--- config.mk ---
export PLATFORM = ihp-sg13g2
export DESIGN_NAME = fb_write_arbiter_flat
export DESIGN_NICKNAME = d
export VERILOG_FILES = /design/src/rtl/fb_pkg.sv /design/src/rtl/fb_write_arbiter_if.sv /design/src/rtl/fb_fill_engine.sv /design/src/rtl/fb_write_arbiter.sv /design/src/flat_wrapper.sv
export SDC_FILE = /design/constraint.sdc
export NUM_CORES = 1
export LEC_CHECK = 0
export ABC_CLOCK_PERIOD_IN_PS = 1500
export BUFFER_PORTS_ARGS = -buffer_cell sg13g2_buf_2
export CORE_ASPECT_RATIO = 0.6
export CORE_MARGIN = 22
export CORE_UTILIZATION = 35
export CTS_BUF_LIST = sg13g2_buf_16
export DETAILED_ROUTE_END_ITERATION = 8
export SLEW_MARGIN = 20
export SYNTH_ARGS = -nofsm -noshare
export SYNTH_HDL_FRONTEND = slang
export SYNTH_SLANG_ARGS = --single-unit
--- constraint.sdc ---
create_clock -name clk -period 1.5 [get_ports clk]
set_clock_uncertainty 0.1 [all_clocks]
set_input_delay 0.3 -clock clk [delete_from_list [all_inputs] [get_ports clk]]
set_output_delay 0.3 -clock clk [all_outputs]
set_load 0.005 [all_outputs]
--- src/rtl/fb_pkg.sv ---
// Shared frame-buffer types and default frame geometry.
// Imported by the write arbiter, its interface and the fill engine.
package fb_pkg;

  typedef enum logic [1:0] {
    IDLE = 2'd0,
    FILL = 2'd1,
    DONE = 2'd2
  } fill_state_e;

  localparam int FB_W    = 160;
  localparam int FB_H    = 120;
  localparam int FB_NPIX = FB_W * FB_H;
  localparam int FB_AW   = 15;
  localparam int FB_DW   = 12;

endpackage

--- src/rtl/fb_write_arbiter_if.sv ---
// Bundle of capture, fill, host, error and RAM write-port signals.
// slave: arbiter side; master: the sources plus the RAM write port.
interface fb_write_arbiter_if
  import fb_pkg::*;
#(
  parameter int AW = FB_AW,
  parameter int DW = FB_DW
);

  logic          cap_valid;
  logic [AW-1:0] cap_addr;
  logic [DW-1:0] cap_data;

  logic          fill_start;
  logic [DW-1:0] fill_color;
  logic          fill_busy;
  logic          fill_done;

  logic          host_req;
  logic [AW-1:0] host_addr;
  logic [DW-1:0] host_data;
  logic          host_ack;

  logic          cap_err;
  logic          err_clr;

  logic          wr_en;
  logic [AW-1:0] wr_addr;
  logic [DW-1:0] wr_data;

  modport slave (
    input  cap_valid, cap_addr, cap_data,
    input  fill_start, fill_color,
    input  host_req, host_addr, host_data,
    input  err_clr,
    output fill_busy, fill_done,
    output host_ack, cap_err,
    output wr_en, wr_addr, wr_data
  );

  modport master (
    output cap_valid, cap_addr, cap_data,
    output fill_start, fill_color,
    output host_req, host_addr, host_data,
    output err_clr,
    input  fill_busy, fill_done,
    input  host_ack, cap_err,
    input  wr_en, wr_addr, wr_data
  );

endinterface

--- src/rtl/fb_fill_engine.sv ---
// Frame fill engine: IDLE/FILL/DONE FSM, pixel counter, colour latch.
// go_i starts a fill; preempt_i stalls it; req/addr/data offer a write.
module fb_fill_engine
  import fb_pkg::*;
#(
  parameter int AW   = FB_AW,
  parameter int DW   = FB_DW,
  parameter int NPIX = FB_NPIX
) (
  input  logic          clk,
  input  logic          reset,
  input  logic          go_i,
  input  logic          preempt_i,
  input  logic [DW-1:0] color_i,
  output logic          req_o,
  output logic [AW-1:0] addr_o,
  output logic [DW-1:0] data_o,
  output logic          busy_o,
  output logic          done_o
);

  localparam logic [AW-1:0] LAST = AW'(NPIX - 1);

  fill_state_e   state_q, state_d;
  logic [AW-1:0] cnt_q, cnt_d;
  logic [DW-1:0] color_q, color_d;

  always_ff @(posedge clk or negedge reset) begin
    if (!reset) begin
      state_q <= IDLE;
      cnt_q   <= '0;
      color_q <= '0;
    end else begin
      state_q <= state_d;
      cnt_q   <= cnt_d;
      color_q <= color_d;
    end
  end

  // The counter parks on LAST after the final write, so it never wraps.
  always_comb begin
    state_d = state_q;
    cnt_d   = cnt_q;
    color_d = color_q;
    unique case (state_q)
      IDLE: begin
        if (go_i) begin
          color_d = color_i;
          cnt_d   = '0;
          state_d = FILL;
        end
      end
      FILL: begin
        if (!preempt_i) begin
          if (cnt_q == LAST) begin
            state_d = DONE;
          end else begin
            cnt_d = cnt_q + 1'b1;
          end
        end
      end
      DONE: state_d = IDLE;
      default: state_d = IDLE;
    endcase
  end

  assign req_o  = (state_q == FILL);
  assign addr_o = cnt_q;
  assign data_o = color_q;
  assign busy_o = (state_q == FILL);
  assign done_o = (state_q == DONE);

endmodule

--- src/rtl/fb_write_arbiter.sv ---
// Frame-buffer write-port arbiter: capture > fill > host, registered.
// Ports: clk, reset (async active-low), bus (fb_write_arbiter_if.slave).
module fb_write_arbiter
  import fb_pkg::*;
#(
  parameter int AW   = FB_AW,
  parameter int DW   = FB_DW,
  parameter int NPIX = FB_NPIX
) (
  input logic               clk,
  input logic               reset,
  fb_write_arbiter_if.slave bus
);

  // One extra bit so NPIX == 2**AW still compares correctly.
  localparam logic [AW:0] NPIX_W = (AW+1)'(NPIX);

  logic          cap_ok;
  logic          cap_bad;
  logic          fill_req;
  logic          fill_win;
  logic          fill_busy;
  logic          fill_done;
  logic          host_ack;
  logic [AW-1:0] fill_addr;
  logic [DW-1:0] fill_data;

  logic          wr_en_q, wr_en_d;
  logic [AW-1:0] wr_addr_q, wr_addr_d;
  logic [DW-1:0] wr_data_q, wr_data_d;
  logic          cap_err_q, cap_err_d;

  assign cap_ok  = bus.cap_valid &&
                   ({1'b0, bus.cap_addr} < NPIX_W);
  assign cap_bad = bus.cap_valid && !cap_ok;

  fb_fill_engine #(
    .AW   (AW),
    .DW   (DW),
    .NPIX (NPIX)
  ) u_fill (
    .clk       (clk),
    .reset     (reset),
    .go_i      (bus.fill_start),
    .preempt_i (cap_ok),
    .color_i   (bus.fill_color),
    .req_o     (fill_req),
    .addr_o    (fill_addr),
    .data_o    (fill_data),
    .busy_o    (fill_busy),
    .done_o    (fill_done)
  );

  // A dropped capture leaves the cycle free for fill or host.
  assign fill_win = fill_req && !cap_ok;
  // The host waits out a whole fill, even on cycles fill loses.
  assign host_ack = bus.host_req && !cap_ok && !fill_busy;

  always_comb begin
    wr_en_d   = 1'b0;
    wr_addr_d = wr_addr_q;
    wr_data_d = wr_data_q;
    unique case (1'b1)
      cap_ok: begin
        wr_en_d   = 1'b1;
        wr_addr_d = bus.cap_addr;
        wr_data_d = bus.cap_data;
      end
      fill_win: begin
        wr_en_d   = 1'b1;
        wr_addr_d = fill_addr;
        wr_data_d = fill_data;
      end
      host_ack: begin
        wr_en_d   = 1'b1;
        wr_addr_d = bus.host_addr;
        wr_data_d = bus.host_data;
      end
      default: ;
    endcase
  end

  // A new bad capture outranks a same-cycle clear.
  always_comb begin
    cap_err_d = cap_err_q;
    if (cap_bad) begin
      cap_err_d = 1'b1;
    end else if (bus.err_clr) begin
      cap_err_d = 1'b0;
    end
  end

  always_ff @(posedge clk or negedge reset) begin
    if (!reset) begin
      wr_en_q   <= 1'b0;
      wr_addr_q <= '0;
      wr_data_q <= '0;
      cap_err_q <= 1'b0;
    end else begin
      wr_en_q   <= wr_en_d;
      wr_addr_q <= wr_addr_d;
      wr_data_q <= wr_data_d;
      cap_err_q <= cap_err_d;
    end
  end

  assign bus.wr_en     = wr_en_q;
  assign bus.wr_addr   = wr_addr_q;
  assign bus.wr_data   = wr_data_q;
  assign bus.cap_err   = cap_err_q;
  assign bus.host_ack  = host_ack;
  assign bus.fill_busy = fill_busy;
  assign bus.fill_done = fill_done;

endmodule

--- src/flat_wrapper.sv ---
// flat-port wrapper written by rule: the top's interface ports become plain ports
module fb_write_arbiter_flat import fb_pkg::*;
#(
  parameter int AW   = FB_AW,
  parameter int DW   = FB_DW,
  parameter int NPIX = FB_NPIX
)
  (clk, reset, bus_cap_valid, bus_cap_addr, bus_cap_data, bus_fill_start, bus_fill_color, bus_host_req, bus_host_addr, bus_host_data, bus_err_clr, bus_fill_busy, bus_fill_done, bus_host_ack, bus_cap_err, bus_wr_en, bus_wr_addr, bus_wr_data);
  fb_write_arbiter_if #(.AW(AW), .DW(DW)) bus_i ();
  input logic clk;
  input logic reset;
  input wire logic [$bits(bus_i.cap_valid)-1:0] bus_cap_valid;
  input wire logic [$bits(bus_i.cap_addr)-1:0] bus_cap_addr;
  input wire logic [$bits(bus_i.cap_data)-1:0] bus_cap_data;
  input wire logic [$bits(bus_i.fill_start)-1:0] bus_fill_start;
  input wire logic [$bits(bus_i.fill_color)-1:0] bus_fill_color;
  input wire logic [$bits(bus_i.host_req)-1:0] bus_host_req;
  input wire logic [$bits(bus_i.host_addr)-1:0] bus_host_addr;
  input wire logic [$bits(bus_i.host_data)-1:0] bus_host_data;
  input wire logic [$bits(bus_i.err_clr)-1:0] bus_err_clr;
  output wire logic [$bits(bus_i.fill_busy)-1:0] bus_fill_busy;
  output wire logic [$bits(bus_i.fill_done)-1:0] bus_fill_done;
  output wire logic [$bits(bus_i.host_ack)-1:0] bus_host_ack;
  output wire logic [$bits(bus_i.cap_err)-1:0] bus_cap_err;
  output wire logic [$bits(bus_i.wr_en)-1:0] bus_wr_en;
  output wire logic [$bits(bus_i.wr_addr)-1:0] bus_wr_addr;
  output wire logic [$bits(bus_i.wr_data)-1:0] bus_wr_data;
  assign bus_i.cap_valid = bus_cap_valid;
  assign bus_i.cap_addr = bus_cap_addr;
  assign bus_i.cap_data = bus_cap_data;
  assign bus_i.fill_start = bus_fill_start;
  assign bus_i.fill_color = bus_fill_color;
  assign bus_i.host_req = bus_host_req;
  assign bus_i.host_addr = bus_host_addr;
  assign bus_i.host_data = bus_host_data;
  assign bus_i.err_clr = bus_err_clr;
  assign bus_fill_busy = bus_i.fill_busy;
  assign bus_fill_done = bus_i.fill_done;
  assign bus_host_ack = bus_i.host_ack;
  assign bus_cap_err = bus_i.cap_err;
  assign bus_wr_en = bus_i.wr_en;
  assign bus_wr_addr = bus_i.wr_addr;
  assign bus_wr_data = bus_i.wr_data;
  fb_write_arbiter #(.AW(AW), .DW(DW), .NPIX(NPIX)) u_core (.clk(clk), .reset(reset), .bus(bus_i));
endmodule
**Yosys cells after proc, flatten, opt, wreduce, memory -nomap -nowiden**

Cells that the tools add are included.

- $add $sub $neg: 1
- Magnitude comparators: 1
- Equality and inequality tests: 7
- Mux-type cells: 13
- Reductions and logical operators: 15

Operators with widths:

| cell | number |
|---|---|
| 15-bit 2-to-1 mux | 3 |
| 15-bit one-hot mux with 3 select lines | 1 |
| 12-bit one-hot mux with 3 select lines | 1 |
| 15-bit one-hot mux with 2 select lines | 1 |
| 15-bit by 1-bit adder with 15-bit output (second input constant) | 1 |
| 15-bit equality test (second input constant) | 1 |
| 15-bit < comparator (second input constant) | 1 |
| 2-bit != test (second input constant) | 4 |
| 2-bit 2-to-1 mux | 3 |
| 1-bit logical AND | 5 |
| 2-bit one-hot mux with 2 select lines | 1 |
| 4-bit AND reduction | 1 |
| 2-bit nonzero test | 2 |
| 1-bit 2-to-1 mux | 3 |
| 3-bit AND reduction | 1 |
| 3-bit nonzero test | 1 |
| 3-bit OR reduction | 1 |
| 2-bit by 1-bit equality test with 1-bit output (second input constant) | 1 |
| 2-bit equality test (second input constant) | 1 |
| 1-bit zero test | 2 |
| 2-bit zero test | 1 |
| 2-bit AND reduction | 1 |

- Register bits: 58
- Input bits: 72
- Output and inout port bits: 32
- Logic and storage cells: 44

**Longest topological paths before layout**

- Depth in word-level cells: 7
- Mapped depth: 7
- Depth with buffers taken out: 6

**Modules after synthesis**

From an unflattened synthesis, not the netlist that was laid out.

- Cell total of the unflattened synthesis: 340
- Area total of the unflattened synthesis: 5666.0 um2

Modules (own cells, without submodules):

| module | instances | cells each | area an instance (um2) |
|---|---|---|---|
| fb_write_arbiter | 1 | 204 | 3084.2 |
| fb_fill_engine | 1 | 136 | 2581.8 |

**Worst setup path before layout**

No wires, ideal clock.

- Path kind: input -> output
- From: in bus_cap_addr[8]
- To: out bus_host_ack
- Arrival: 941 ps
- Data required time: 1100 ps
- Path slack: 159 ps
- Stages: 6
- Buffers on the path: 2
- Cells stage by stage: a21o_1 -> a221oi_1 -> buf_1 -> buf_2 -> nor2_1 -> and2_1

- Cells in the longest elaborated chain, start to end: 5

Ends and longest elaborated chain:

| what | line | source |
|---|---|---|
| from (decl) | flat_wrapper.sv:13 | `input wire logic [$bits(bus_i.cap_addr)-1:0] bus_cap_addr;` |
| 15-bit < comparator | fb_write_arbiter.sv:34 | `({1'b0, bus.cap_addr} < NPIX_W);` |
| 1-bit logical AND | fb_write_arbiter.sv:33 | `assign cap_ok = bus.cap_valid &&` |
| 1-bit zero test | fb_write_arbiter.sv:57 | `assign host_ack = bus.host_req && !cap_ok && !fill_busy;` |
| 1-bit logical AND (2 in a row) | fb_write_arbiter.sv:57 |  |
| to (decl) | flat_wrapper.sv:23 | `output wire logic [$bits(bus_i.host_ack)-1:0] bus_host_ack;` |

No other way between the ends.

**Final worst setup path**

Same ends and word-level chain as after synthesis.

==> metrics.log <==
[metrics] maximum fanout along the worst path: 3
[metrics] Slowest-stage cell, CP: sg13g2_a221oi_1
[metrics] cell area power density: 753 nW/um^2
[metrics] clk buf depth: 2
[metrics] Yosys cell types: 26
[metrics] global-route total usage across every layer: about 6.5%
[metrics] synthesis-to-layout area growth: 37.2%
[metrics] count of nets left with antenna violations after detail routing: 0
[metrics] mean instance size in the synthesized netlist: ~16 sq um
[metrics] antenna violations before repair: 0
[metrics] core region area: roughly 15000 sq um
[metrics] starting utilization of the core area: a little over a third
[metrics] Warnings, synthesis: 1
[metrics] CTS tree: built
[metrics] post-synthesis xor/xnor area fraction: less than 1%
[metrics] area of the die: ~29000 sq um
[metrics] wire length after detailed routing: roughly 14000 microns
[metrics] Cell Area, Synth: around 5600 sq um
[metrics] Post-Syn Nets: ~420
[metrics] main combinational cell family by area after synthesis: simple AND/OR/NAND/NOR gates
[metrics] overall die height: between 100 and 150 microns
[metrics] H-tree levels: 4
[metrics] most repeated library cell on the critical path: sg13g2_buf_2
[metrics] largest area contributor in the netlist: sg13g2_dfrbpq_1
[metrics] Simple-Gate Fraction of Synth Area: around a quarter
[metrics] number of tapcells: 0
[metrics] Worst IR Drop VDD: around 0.0070 V
[metrics] number of hold buffers added after CTS: 0
[metrics] clock buffer count from CTS: 17
[metrics] die width: 207 microns
[metrics] number of hold violations in the final report: 0
[metrics] DPL Wire Length: 11400 microns
[metrics] count of placed standard cells in the final layout, fillers left out: about 500
[metrics] Data required, critical path: between 1000 and 1500 ps
[metrics] count of buffering cells on the critical path with inverters included: 2
[metrics] TritonRoute pass-1 iters: 4
[metrics] flop-to-flop setup slack: ~90 ps
[metrics] type of the tightest min-delay check: primary input to flop
[metrics] status: finished, violations left
[metrics] global-route wire length before repair: 21100 microns
[metrics] Port Buffer Count: between 100 and 150
[metrics] fin crit period: around 1400 ps
[metrics] slew at the pin closest to its max-slew limit: 260 ps
[metrics] share of Yosys cell area claimed by the top area cell type: about 51%
[metrics] # rows: 25
[metrics] period utilisation layout: ~95%
[metrics] Largest stage delay, worst path: about 230 ps
[metrics] Clk pwr share: approximately two fifths
[metrics] library cell used as clock root buffer: sg13g2_buf_16
[metrics] routed vias/inst: 5.74
[metrics] timing-limited maximum frequency: 0.705 GHz
[metrics] gate family responsible for the most delay along the worst path: compound AO/OA/AOI/OAI gates
[metrics] multiplexer fraction of the synthesized cell area: between 8 and 9%
[metrics] share of the yosys chip area belonging to registers: 51.1%
[metrics] NumNets Final: 575
[metrics] count of pins on the block boundary: 104
[metrics] most common cell after layout, fill and taps aside: sg13g2_buf_2
[metrics] worst-case setup slack after placement: -25.6 ps
[metrics] Synth Register Bits: between 50 and 60
[metrics] number of standard cells after synthesis: approximately 350
[metrics] ANT cells: 0
[metrics] global placer's final weighted congestion: roughly 0.57
[metrics] total overflow reported by the global router: 0
[metrics] cell types occupying the most area after synthesis: sg13g2_dfrbpq_1 51%, sg13g2_o21ai_1 8.8%, sg13g2_mux2_1 8.5%, sg13g2_nand2_1 7.8%, sg13g2_nand2b_1 4.7%
[metrics] share of post-route cells with drive strength above 1: ~27%
[metrics] worst-case headroom to the max-slew limit: 89.6%
[metrics] total via count in the routed design: between 2000 and 3000
[metrics] max-fanout violation count: 1
[metrics] Crit path arrival time: slightly above 1000 ps
[metrics] fraction of power consumed by combinational cells: ~14%
[metrics] net switching fraction of the power: roughly a fifth
[metrics] largest net degree at the start of global routing: 17
[metrics] max-cap violations: 0
[metrics] mean routed wirelength per cell: roughly 27 microns
[metrics] top library cells by usage in the layout, fill and taps aside: 112 x sg13g2_buf_2, 60 x sg13g2_nand2_1, 58 x sg13g2_dfrbpq_1, 54 x sg13g2_o21ai_1, 46 x sg13g2_buf_1
[metrics] type of origin of the critical path: primary input
[metrics] clock latency at the later pin of the worst-skew pair: between 200 and 250 ps
[metrics] Setup Crit Path Kind: primary input to output pin
[metrics] RSZ-0062 raised after global routing: no
[metrics] synthesized-area fraction occupied by ao, oa, aoi and oai cells: about an eighth
[metrics] starting DRC count in detailed routing: 79
[metrics] via count of the first global-routing pass: 3160
[metrics] final core occ: about half
[metrics] relative contribution of sequential cells to total power: between 40% and 50%
[metrics] reported net switching power: between 0.001 and 0.0015 W
[metrics] max-slew violation count: 0
[metrics] Placed Cells: roughly 480
[metrics] cell-by-cell listing of the critical path: buf_2 > a21o_1 > a221oi_1 > nor2_1 > and2_1 > buf_2
[metrics] failing checks: max-fanout violations
[metrics] total number of clock tree sinks: 58
[metrics] internal power: between 0.004 and 0.005 W
[metrics] CTS clock-pin slew for the worst setup and hold paths: around 20 ps
[metrics] final setup violation count: 0
[metrics] least setup slack across all paths after layout: 81.7 ps
[metrics] post-detailed-route DRC marker count: 0
[metrics] category of the worst setup path capture point: output pin
[metrics] Static Leakage: around 530 nW
[metrics by stage]
step	area [sq um]	power [W]	hold WS [ps]	setup TNS (ps)
floorplan	5560	0.00312	174	0
global placement	6810	0.00350	193	0
detailed placement	6810	0.00352	197	-47.4
CTS	7620	0.00578	126	0
global route	7630	0.00595	133	0
finish	7630	0.00575	146	0
[synthesized netlist by cell type]
| cell | number |
|---|---|
| sg13g2_a221oi_1 | 2 |
| sg13g2_and4_2 | 1 |
| sg13g2_and2_1 | 6 |
| sg13g2_and4_1 | 1 |
| sg13g2_o21ai_1 | 54 |
| sg13g2_buf_1 | 21 |
| sg13g2_nand2b_1 | 29 |
| sg13g2_buf_2 | 2 |
| sg13g2_nand2_1 | 60 |
| sg13g2_nor2b_1 | 1 |
| sg13g2_a21o_1 | 4 |
| sg13g2_or4_1 | 1 |
| sg13g2_or3_1 | 1 |
| sg13g2_nor2_1 | 18 |
| sg13g2_nor3_1 | 1 |
| sg13g2_inv_1 | 9 |
| sg13g2_and3_1 | 2 |
| sg13g2_nand3_1 | 27 |
| sg13g2_buf_4 | 1 |
| sg13g2_or2_1 | 1 |
| sg13g2_nand4_1 | 4 |
| sg13g2_dfrbpq_1 | 58 |
| sg13g2_nor4_1 | 3 |
| sg13g2_xnor2_1 | 2 |
| sg13g2_mux2_1 | 26 |
| sg13g2_a21oi_1 | 11 |
[power groups by stage]
stage	clock network [W]	logic, W	registers (W)
2_1_floorplan	0	0.000417	0.00270
3_3_place_gp	0	0.000771	0.00272
3_5_place_dp	0	0.000787	0.00273
4_1_cts	0.00227	0.000789	0.00272
5_1_grt	0.00234	0.000867	0.00275
6_report	0.00225	0.000781	0.00272
[registers in the layout, summed over array words and instances (netlist names)]
signal                 count
u_core.bus.cap_err         1
u_core.bus.wr_en           1
u_core.u_fill.state_q      2
u_core.bus.wr_data        12
u_core.bus.wr_addr        15
u_core.u_fill.data_o      12
u_core.u_fill.addr_o      15
[worst paths after layout]
path	start	end	depth (start not counted)
worst min register to register	u_core.bus.cap_err	u_core.bus.cap_err	2
max in group asynchronous	reset	u_core.bus.wr_addr[8]	3
worst min-delay path	bus_cap_addr[2]	u_core.bus.wr_addr[2]	3
worst max-delay path	bus_cap_addr[8]	bus_host_ack	6
worst max register to register	u_core.u_fill.addr_o[1]	u_core.u_fill.addr_o[1]	7
min in group asynchronous	reset	u_core.bus.wr_addr[1]	1
[worst reg2reg max path, delay by kind of cell, from the launching register on]
kind            cells  stage delay, ps
compound gates      3             260
flops               1             230
simple gates        2             440
buf+inv             2             250
[final cells by class]
type | count | area, sq um
clock buffers | 17 | 771
flip-flops and latches | 58 | 2840
inverters | 9 | 50.8
multi-input cells | 255 | 2500
repair buffers | 162 | 1440
fillers | 909 | 7700
clock inverters | 6 | 32.7
[routing by layer]
layer   part of all wire [%]  vias up  GRT usage [%]  routed length (microns)
Metal1                     -     1550              -                        -
Metal2                    47     1319           14.1                     6560
Metal3                    51       41           12.2                     7120
Metal4                   1.5        0              0                      202
Metal5                     0        -              0                        0
[cells by family (layout without fill, tap and decap cells)]
family,count (synthesis),count (layout)
muxes,26,26
DFF,58,58
buffers and inverters,33,194
AOI/OAI and AO/OA,71,71
xor gates and xnor gates,2,2
and+or+nand+nor,156,156
[repair_timing]
item	in CTS	in global routing
setup buffers	0	0
resized for setup	0	2
endpoints found under the setup margin	0	2
Note: power is estimated with default switching activity, not from simulation.
